[src/rtl/pulse_stretch_pkg.sv]
// Shared definitions for the pulse stretcher and the button/debounce layer:
// FSM state encoding and the 100 MHz millisecond cycle count.
package pulse_stretch_pkg;

  typedef enum logic [1:0] {
    PS_IDLE = 2'b00,
    PS_ON   = 2'b01,
    PS_GAP  = 2'b10
  } ps_state_e;

  localparam int unsigned CYC_PER_MS = 100_000;

endpackage

[src/rtl/pulse_stretch_if.sv]
// Event/level bundle between the debounced-button layer (master) and the
// pulse stretcher (slave).
interface pulse_stretch_if #(
  parameter int PEND_W = 4
);
  import pulse_stretch_pkg::*;

  logic              pulse_in;
  logic              level_out;
  logic              busy;
  logic [PEND_W-1:0] pending;
  logic              overflow;

  modport master (
    output pulse_in,
    input  level_out,
    input  busy,
    input  pending,
    input  overflow
  );

  modport slave (
    input  pulse_in,
    output level_out,
    output busy,
    output pending,
    output overflow
  );

endinterface

[src/rtl/pulse_stretch_sat_counter.sv]
// Saturating up/down counter holding the number of queued events.
// Simultaneous inc and dec cancel; an inc at full scale is dropped and
// flagged for one cycle.
module sat_counter
  import pulse_stretch_pkg::*;
#(
  parameter int W = 4
) (
  input  logic         clk,
  input  logic         rst,
  input  logic         i_inc,
  input  logic         i_dec,
  output logic [W-1:0] o_count,
  output logic         o_overflow
);

  localparam logic [W-1:0] MAX = '1;

  logic [W-1:0] r_count;
  logic         r_overflow;

  // Count update with saturation at both ends and registered overflow flag.
  always_ff @(posedge clk) begin
    if (rst) begin
      r_count    <= '0;
      r_overflow <= 1'b0;
    end else begin
      r_overflow <= 1'b0;
      if (i_inc && !i_dec) begin
        if (r_count == MAX) r_overflow <= 1'b1;
        else                r_count    <= r_count + W'(1);
      end else if (i_dec && !i_inc && (r_count != '0)) begin
        r_count <= r_count - W'(1);
      end
    end
  end

  assign o_count    = r_count;
  assign o_overflow = r_overflow;

endmodule

[src/rtl/pulse_stretch.sv]
// Pulse stretcher: turns single-cycle events into ON_CYCLES-long high levels
// followed by a GAP_CYCLES low gap. Events arriving while busy are queued
// when PULSE_STRETCH_QUEUE_EN is defined; otherwise they are dropped and
// reported on overflow.
//
// state   | meaning
// --------+--------------------------------------------------------
// PS_IDLE | output low, waiting for an event
// PS_ON   | output high, timer counts to ON_CYCLES-1
// PS_GAP  | forced low gap, timer counts to GAP_CYCLES-1, then replay/idle
module pulse_stretch
  import pulse_stretch_pkg::*;
#(
  parameter int          CNT_W      = 24,
  parameter int unsigned ON_CYCLES  = 10_000_000,
  parameter int unsigned GAP_CYCLES = 5_000_000,
  parameter int          PEND_W     = 4
) (
  input  logic           clk,
  input  logic           rst,
  pulse_stretch_if.slave bus
);

  if (ON_CYCLES == 0 || longint'(ON_CYCLES) >= (longint'(1) << CNT_W)) begin : g_bad_on
    $error("ON_CYCLES must be >= 1 and fit in CNT_W bits");
  end
  if (GAP_CYCLES == 0 || longint'(GAP_CYCLES) >= (longint'(1) << CNT_W)) begin : g_bad_gap
    $error("GAP_CYCLES must be >= 1 and fit in CNT_W bits");
  end

  localparam logic [CNT_W-1:0] ON_LAST  = CNT_W'(ON_CYCLES - 1);
  localparam logic [CNT_W-1:0] GAP_LAST = CNT_W'(GAP_CYCLES - 1);

  ps_state_e        r_state;
  logic [CNT_W-1:0] r_timer;
  logic             r_level;
  logic             r_busy;

  logic              w_on_done;
  logic              w_gap_done;
  logic              w_has_pend;
  logic              w_restart;
  logic              w_evt_queued;
  logic [PEND_W-1:0] w_pending;
  logic              w_overflow;

  assign w_on_done  = (r_state == PS_ON)  && (r_timer == ON_LAST);
  assign w_gap_done = (r_state == PS_GAP) && (r_timer == GAP_LAST);
  assign w_has_pend = (w_pending != '0);
  assign w_restart  = w_gap_done && (w_has_pend || bus.pulse_in);
  // A pulse on the gap's last cycle with nothing queued is consumed directly.
  assign w_evt_queued = bus.pulse_in && (r_state != PS_IDLE) &&
                        !(w_gap_done && !w_has_pend);

`ifdef PULSE_STRETCH_QUEUE_EN
  sat_counter #(.W(PEND_W)) u_pend (
    .clk        (clk),
    .rst        (rst),
    .i_inc      (w_evt_queued),
    .i_dec      (w_gap_done && w_has_pend),
    .o_count    (w_pending),
    .o_overflow (w_overflow)
  );
`else
  logic r_drop;

  assign w_pending = '0;

  // Without a queue every busy-time event is dropped and flagged.
  always_ff @(posedge clk) begin
    if (rst) r_drop <= 1'b0;
    else     r_drop <= w_evt_queued;
  end

  assign w_overflow = r_drop;
`endif

  // Phase sequencing; level and busy are registered alongside the state.
  always_ff @(posedge clk) begin
    if (rst) begin
      r_state <= PS_IDLE;
      r_timer <= '0;
      r_level <= 1'b0;
      r_busy  <= 1'b0;
    end else begin
      case (r_state)
        PS_IDLE: begin
          if (bus.pulse_in) begin
            r_state <= PS_ON;
            r_timer <= '0;
            r_level <= 1'b1;
            r_busy  <= 1'b1;
          end
        end
        PS_ON: begin
          if (w_on_done) begin
            r_state <= PS_GAP;
            r_timer <= '0;
            r_level <= 1'b0;
          end else begin
            r_timer <= r_timer + CNT_W'(1);
          end
        end
        PS_GAP: begin
          if (w_gap_done) begin
            r_timer <= '0;
            if (w_restart) begin
              r_state <= PS_ON;
              r_level <= 1'b1;
            end else begin
              r_state <= PS_IDLE;
              r_busy  <= 1'b0;
            end
          end else begin
            r_timer <= r_timer + CNT_W'(1);
          end
        end
        default: begin
          r_state <= PS_IDLE;
          r_timer <= '0;
          r_level <= 1'b0;
          r_busy  <= 1'b0;
        end
      endcase
    end
  end

  assign bus.level_out = r_level;
  assign bus.busy      = r_busy;
  assign bus.pending   = w_pending;
  assign bus.overflow  = w_overflow;

endmodule

[src/flat_wrapper.sv]
// flat-port wrapper written by rule: the top's interface ports become plain ports
module pulse_stretch_flat import pulse_stretch_pkg::*;
#(
  parameter int          CNT_W      = 24,
  parameter int unsigned ON_CYCLES  = 10_000_000,
  parameter int unsigned GAP_CYCLES = 5_000_000,
  parameter int          PEND_W     = 4
)
  (clk, rst, bus_pulse_in, bus_level_out, bus_busy, bus_pending, bus_overflow);
  pulse_stretch_if #(.PEND_W(PEND_W)) bus_i ();
  input  logic clk;
  input  logic rst;
  input wire logic [$bits(bus_i.pulse_in)-1:0] bus_pulse_in;
  output wire logic [$bits(bus_i.level_out)-1:0] bus_level_out;
  output wire logic [$bits(bus_i.busy)-1:0] bus_busy;
  output wire logic [$bits(bus_i.pending)-1:0] bus_pending;
  output wire logic [$bits(bus_i.overflow)-1:0] bus_overflow;
  assign bus_i.pulse_in = bus_pulse_in;
  assign bus_level_out = bus_i.level_out;
  assign bus_busy = bus_i.busy;
  assign bus_pending = bus_i.pending;
  assign bus_overflow = bus_i.overflow;
  pulse_stretch #(.CNT_W(CNT_W), .ON_CYCLES(ON_CYCLES), .GAP_CYCLES(GAP_CYCLES), .PEND_W(PEND_W)) u_core (.clk(clk), .rst(rst), .bus(bus_i));
endmodule
[config.mk]
export PLATFORM = ihp-sg13g2
export DESIGN_NAME = pulse_stretch_flat
export DESIGN_NICKNAME = d
export VERILOG_FILES = /design/src/rtl/pulse_stretch_pkg.sv /design/src/rtl/pulse_stretch_if.sv /design/src/rtl/pulse_stretch_sat_counter.sv /design/src/rtl/pulse_stretch.sv /design/src/flat_wrapper.sv
export SDC_FILE = /design/constraint.sdc
export NUM_CORES = 1
export LEC_CHECK = 0
export ABC_AREA = 0
export BUFFER_PORTS_ARGS = -buffer_cell sg13g2_buf_2
export CAP_MARGIN = 0
export CORE_MARGIN = 25
export CORE_UTILIZATION = 54
export CTS_BUF_LIST = sg13g2_buf_4 sg13g2_buf_8 sg13g2_buf_16
export DETAILED_ROUTE_END_ITERATION = 16
export GPL_ROUTABILITY_DRIVEN = 0
export HOLD_SLACK_MARGIN = 0.15
export PLACE_DENSITY = 0.77
export SETUP_SLACK_MARGIN = 0.5
export SYNTH_ARGS = -nofsm -noshare
export SYNTH_HDL_FRONTEND = slang
export SYNTH_SLANG_ARGS = --single-unit
[constraint.sdc]
create_clock -name clk -period 1.23 [get_ports clk]
set_input_delay 0.246 -clock clk [delete_from_list [all_inputs] [get_ports clk]]
set_output_delay 0.246 -clock clk [all_outputs]
set_load 0.02 [all_outputs]
==> impl_metrics.ini, run 1 <==
[detailed_routing]
wl_per_cell_microns = 21.0
dr.pass1.iters = 4
wl_microns = 6580
post_drt_via_cell_ratio = 5.82
drt_iter0_markers = 105
route.detailed.drc = 0
vias = 1823
ant_nets = 0

[timing]
setup_viol = 2
drv_fanout = 0
period_needed_ps = 1230
fin_setup_tns_ps = -6.61
worstMarginPinSlew_ps = 222
fin_skew_ps = 7.71
grt_setup_unrepaired = yes
hold_slack_ps = 199
fmax_ghz = 0.810
relSlewSlack = 0.911
hold_viol_final = 0
post-route-period-util = 1.00
final_max_slew_viol_count = 0
fin_ws_ps = -4.32

[clock_network]
cts_hold_buffers = 0
cts_tree = done
clkTransAtPathRegs_ps = 40
clk_path_buf_depth = 2
cts_sinks = 29
htreeDepth = 3
cts_made_buffers = 9
clock_latency_ps = 220
root_buffer = buf_4

[worst_setup_path]
path_common_cell = buf_1
critPathLaunchType = flip-flop
arrival_ps = 1330
max_stage_delay_ps = 190
ff2ff_setup_slack_ps = -4
timing.rr.start = u_core.r_timer[0]$_SDFFE_PP0P_
worst-path-buf-inv = 4
end_kind = flip-flop
slowest_stage = dfrbpq_1
cp.required_ps = 1320
crit_type = reg2reg
critPathTopFamily = simple AND/OR/NAND/NOR gates
path_cells = nand4_1 -> buf_1 -> buf_1 -> nor4_2 -> buf_1 -> buf_1 -> nand4_1 -> a21o_1 -> o21ai_1
reg2reg_to = u_core.bus.level_out$_SDFFE_PP0P_
crit_path_start = u_core.r_timer[0]$_SDFFE_PP0P_
r2r_cells = 9
path_max_fanout = 2

[cells_and_area]
synthToLayoutAreaGrowth_pct = 33.4
seq_area_sq_um = 1430
nets = 312
final_cell_mix = buf_1, tiehi, dfrbpq_1
n_antenna_cell = 0
multi_input_area_sq_um = 1710
fin_util = 0.776
fin_area_sq_um = 4250
fin_cells = 313
drive_gt1_frac = 0.208
final_common_cell = buf_1
fillers = 247

[global_routing]
grt_antenna_before_repair = 0
grt_start_max_net_pins = 9
grt_pass1_wl_microns = 10500
grt_pass1_vias = 1766
track_usage = 0.0602
grt_overflow = 0

[placed_design]
dp_hpwl_microns = 4610
pre_cts_slack_ps = -80.4
io_buffers = 5
dp_cells = 278
placed_area_sq_um = 3730

[pwr]
p_per_area_nw_per_um2 = 505
p_comb_frac = 0.135
p_sw_frac = 0.199
p_int_mw = 1.72
pwr-share-seq = 0.620
p_switching_mw = 0.428
p_clk_frac = 0.245
leakage_nw = 98.6
ir_drop_mv = 5.22
p_total_mw = 2.15

[die]
ios = 10
dieArea_sq_um = 16100
core_area_sq_um = 5480
die-height_microns = 127
taps = 0
die_w_microns = 127
placementRows = 19
initial_core_util = 0.581

[hold_path]
hold_start = rst
min_path_type = in2reg
hold_depth = 2
min_to = u_core.r_timer[18]$_SDFFE_PP0P_

[synthesis]
ys_seq_area_frac = 0.446
ys_types = 32
syn_avg_cell_area_sq_um = 15.3
synth_flop_cell = dfrbpq_1
synth_top_cell_area_share = 0.446
yosysTopAreaCell = dfrbpq_1
netlist_area_sq_um = 3190
synthCells = 208
synth_area_leaders = dfrbpq_1, nand4_1, nand2_1
ys_ff_latch = 29
synth_warnings = 1

[run_status]
violations = setup timing
outcome = complete, but fails checks

[flow_run]
maxCapViolCount = 0
==> worst max path at each step <==
stage | endpoint | slack, ps | cells past startpoint
2_1_floorplan | u_core.r_timer[23]$_SDFFE_PP0P_ | -10 | 6
3_3_place_gp | u_core.r_timer[19]$_SDFFE_PP0P_ | -60 | 7
3_5_place_dp | u_core.r_timer[19]$_SDFFE_PP0P_ | -80 | 7
4_1_cts | u_core.r_timer[21]$_SDFFE_PP0P_ | 0.7 | 7
5_1_grt | u_core.r_timer[19]$_SDFFE_PP0P_ | -140 | 7
6_report | u_core.bus.level_out$_SDFFE_PP0P_ | -4 | 9
==> logic make-up (layout without fill, tap and decap cells) <==
family / count (synthesis) / after routing / synth area share
AOI/OAI and AO/OA: 30 / 30 / 0.0905
xor gates and xnor gates: 17 / 17 / 0.0775
buffers and inverters: 21 / 95 / 0.0490
DFF: 29 / 29 / 0.446
muxes: 1 / 1 / 0.00569
other: 2 / 33 / 0.00456
and+or+nand+nor: 108 / 108 / 0.327
==> cells in the mapped netlist (3+ instances only) <==
master and number:
a21oi_1 15, and2_1 3, and3_1 3, buf_1 9, dfrbpq_1 29, inv_1 9, nand2_1 19, nand2b_1 9
nand3_1 7, nand4_1 15, nor2_1 17, nor2b_1 4, nor3_1 9, nor4_1 9, o21ai_1 10, xnor2_1 8
xor2_1 9
==> flip-flops by register name, indices dropped and copies added (netlist names) <==
signal	flops
u_core.bus.level_out	1
u_core.bus.overflow	1
u_core.bus.busy	1
u_core.r_state	2
u_core.r_timer	24
==> timing repair <==
| action | in CTS | in global routing |
|---|---|---|
| gates resized for setup | 26 | 10 |
| pin swaps | 22 | 15 |
| setup endpoints to repair | 32 | 32 |
| setup buffers | 14 | 6 |
==> layer usage <==
metal / GRT usage / wire length, microns / vias up
Metal4: 0.00525 / 554 / 0
Metal5: 0 / 0 / -
Metal2: 0.155 / 3310 / 803
Metal1: - / - / 931
Metal3: 0.0889 / 2720 / 89
==> cell type report <==
cell class / count / share of cell area
multi-input cells: 156 / 0.402
tie cells: 33 / 0.0563
clock buffers: 9 / 0.0307
flip-flops and latches: 29 / 0.337
clock inverters: 6 / 0.00768
repair buffers: 71 / 0.155
inverters: 9 / 0.0120
==> power groups by stage <==
stage                     logic (mW)  registers (mW)  clock network, mW
after CTS                      0.262            1.33              0.541
after floorplan                0.141            1.35                  0
after global routing           0.316            1.33              0.598
final                          0.289            1.33              0.526
after global placement         0.207            1.34                  0
after detailed placement       0.210            1.34                  0
(Power assumes the default switching activity.)
==> run 2: changes to the inputs <==
--- a/config.mk
+++ b/config.mk
@@ -15,6 +15,7 @@
 export GPL_ROUTABILITY_DRIVEN = 0
 export HOLD_SLACK_MARGIN = 0.15
 export PLACE_DENSITY = 0.77
+export RECOVER_POWER = 50
 export SETUP_SLACK_MARGIN = 0.5
 export SYNTH_ARGS = -nofsm -noshare
 export SYNTH_HDL_FRONTEND = slang
==> impl_metrics.ini, run 2 (synthesis results as in run 1) <==
[worst_setup_path]
max_stage_delay_ps = 190
end_kind = flip-flop
path_max_fanout = 5
slowest_stage = dfrbpq_1
crit_type = reg2reg
critical_path_depth = 9
worst-path-buf-inv = 4
critPathLaunchType = flip-flop
r2r_cells = 9
path_cells = nand4_1 -> buf_2 -> buf_1 -> nor2_2 -> nand4_1 -> buf_4 -> buf_1 -> a21oi_1 -> o21ai_1
critPathTopFamily = buffers and inverters
cp.required_ps = 1330
arrival_ps = 1340

[detailed_routing]
wl_metal2_microns = 3410
drt_iter0_markers = 109
ant_nets = 0
wl_per_cell_microns = 21.0
dr.max_layer_used = Metal4
wl_microns = 6570
wl_metal3_microns = 2730
route.detailed.drc = 0
metal4_length_microns = 430
post_drt_via_cell_ratio = 5.81
dr.pass1.iters = 4
vias = 1818

[clock_network]
clk_path_buf_depth = 2
root_buffer = buf_4
cts_sinks = 29
cts_made_buffers = 9
cts_tree = done
clkTransAtPathRegs_ps = 40
htreeDepth = 3
clock_latency_ps = 220

[timing]
worstMarginPinSlew_ps = 225
drv_fanout = 0
relSlewSlack = 0.910
setup_viol = 2
fin_skew_ps = 7.68
final_max_slew_viol_count = 0
post-route-period-util = 1.00
fin_setup_tns_ps = -2.89
grt_setup_unrepaired = yes
period_needed_ps = 1230
fin_ws_ps = -2.39
fmax_ghz = 0.811
hold_slack_ps = 200
hold_viol_final = 0

[global_routing]
grt_pass1_wl_microns = 10500
grt_start_max_net_pins = 9
grt_pass1_vias = 1766
track_usage = 0.0602
grt_overflow = 0
grt_antenna_before_repair = 0

[cells_and_area]
largest_register = u_core.r_timer
final_cell_mix = buf_1, tiehi, dfrbpq_1
fin_util = 0.772
drive_gt1_frac = 0.198
n_antenna_cell = 0
seq_area_sq_um = 1430
reg.largest.list = u_core.r_timer x24, u_core.r_state x2
largest_reg_flops = 24
synthToLayoutAreaGrowth_pct = 32.8
final_common_cell = buf_1
multi_input_area_sq_um = 1710
nets = 312
fillers = 251

[die]
placementRows = 19
die-height_microns = 127
core_area_sq_um = 5480
dieArea_sq_um = 16100
die_w_microns = 127
taps = 0
initial_core_util = 0.581
ios = 10

[run_status]
outcome = complete, but fails checks
violations = setup timing

[placed_design]
pre_cts_slack_ps = -80.4
io_buffers = 5
dp_hpwl_microns = 4610

[hold_path]
min_path_type = in2reg
hold_depth = 2

[pwr]
p_per_area_nw_per_um2 = 506
leakage_nw = 98.6
p_total_mw = 2.14
ir_drop_mv = 5.21

[flow_run]
maxCapViolCount = 0
[run 2: cell types whose count changed in the layout (fill, tap and decap cells not counted)]
cell / previous run / this run
inv_1: 14 / 15
dfrbpq_1: 23 / 24
buf_1: 48 / 49
dfrbpq_2: 6 / 5
buf_8: 5 / 4
inv_2: 1 / 0
[run 2: final cells by class]
cell class / count / area share
multi-input combinational: 156 / 0.404
sequential: 29 / 0.338
timing repair buffer: 71 / 0.151
tie: 33 / 0.0566
clock buffer: 9 / 0.0309
inverter: 9 / 0.0116
clock inverter: 6 / 0.00772
[run 2: metal layers]
metal,vias up,global-route usage
Metal5,-,0
Metal4,0,0.00525
Metal3,79,0.0889
Metal2,808,0.155
Metal1,931,-
[run 2: report_power, final]
part           internal [mW]  switching [mW]  total, mW
registers               1.31          0.0169       1.33
logic                  0.120           0.166      0.285
clock network          0.282           0.246      0.527
[run 2: timing repair]
action | CTS | global route
pin swaps | 22 | 15
gates resized for setup | 26 | 10
hold buffers | 0 | 0
setup buffers | 14 | 6
endpoints found under the hold margin | 0 | 0
setup endpoints to repair | 32 | 32
[run 2: path summary, 6_finish.rpt]
path / from / end / slack, ps
hold reg to reg: u_core.r_state[0]$_SDFFE_PP0P_ / u_core.bus.overflow$_SDFF_PP0_ / 340
setup / recovery: u_core.r_timer[0]$_SDFFE_PP0P_ / u_core.bus.level_out$_SDFFE_PP0P_ / -2
hold / removal: rst / u_core.r_timer[18]$_SDFFE_PP0P_ / 200
setup reg to reg: u_core.r_timer[0]$_SDFFE_PP0P_ / u_core.bus.level_out$_SDFFE_PP0P_ / -2
[run 2: stage by stage]
stage | area [sq um] | cells
2_1_floorplan | 3450 | 239
3_3_place_gp | 3730 | 278
3_5_place_dp | 3730 | 278
4_1_cts | 4150 | 307
5_1_grt | 4230 | 313
6_report | 4230 | 313
[run 2: worst register-to-register path, stage by stage, from the launching register on]
cell,delay (ps)
dfrbpq_1,190
nand4_1,160
buf_2,130
buf_1,100
nor2_2,70
nand4_1,100
buf_4,120
buf_1,90
a21oi_1,90
o21ai_1,70
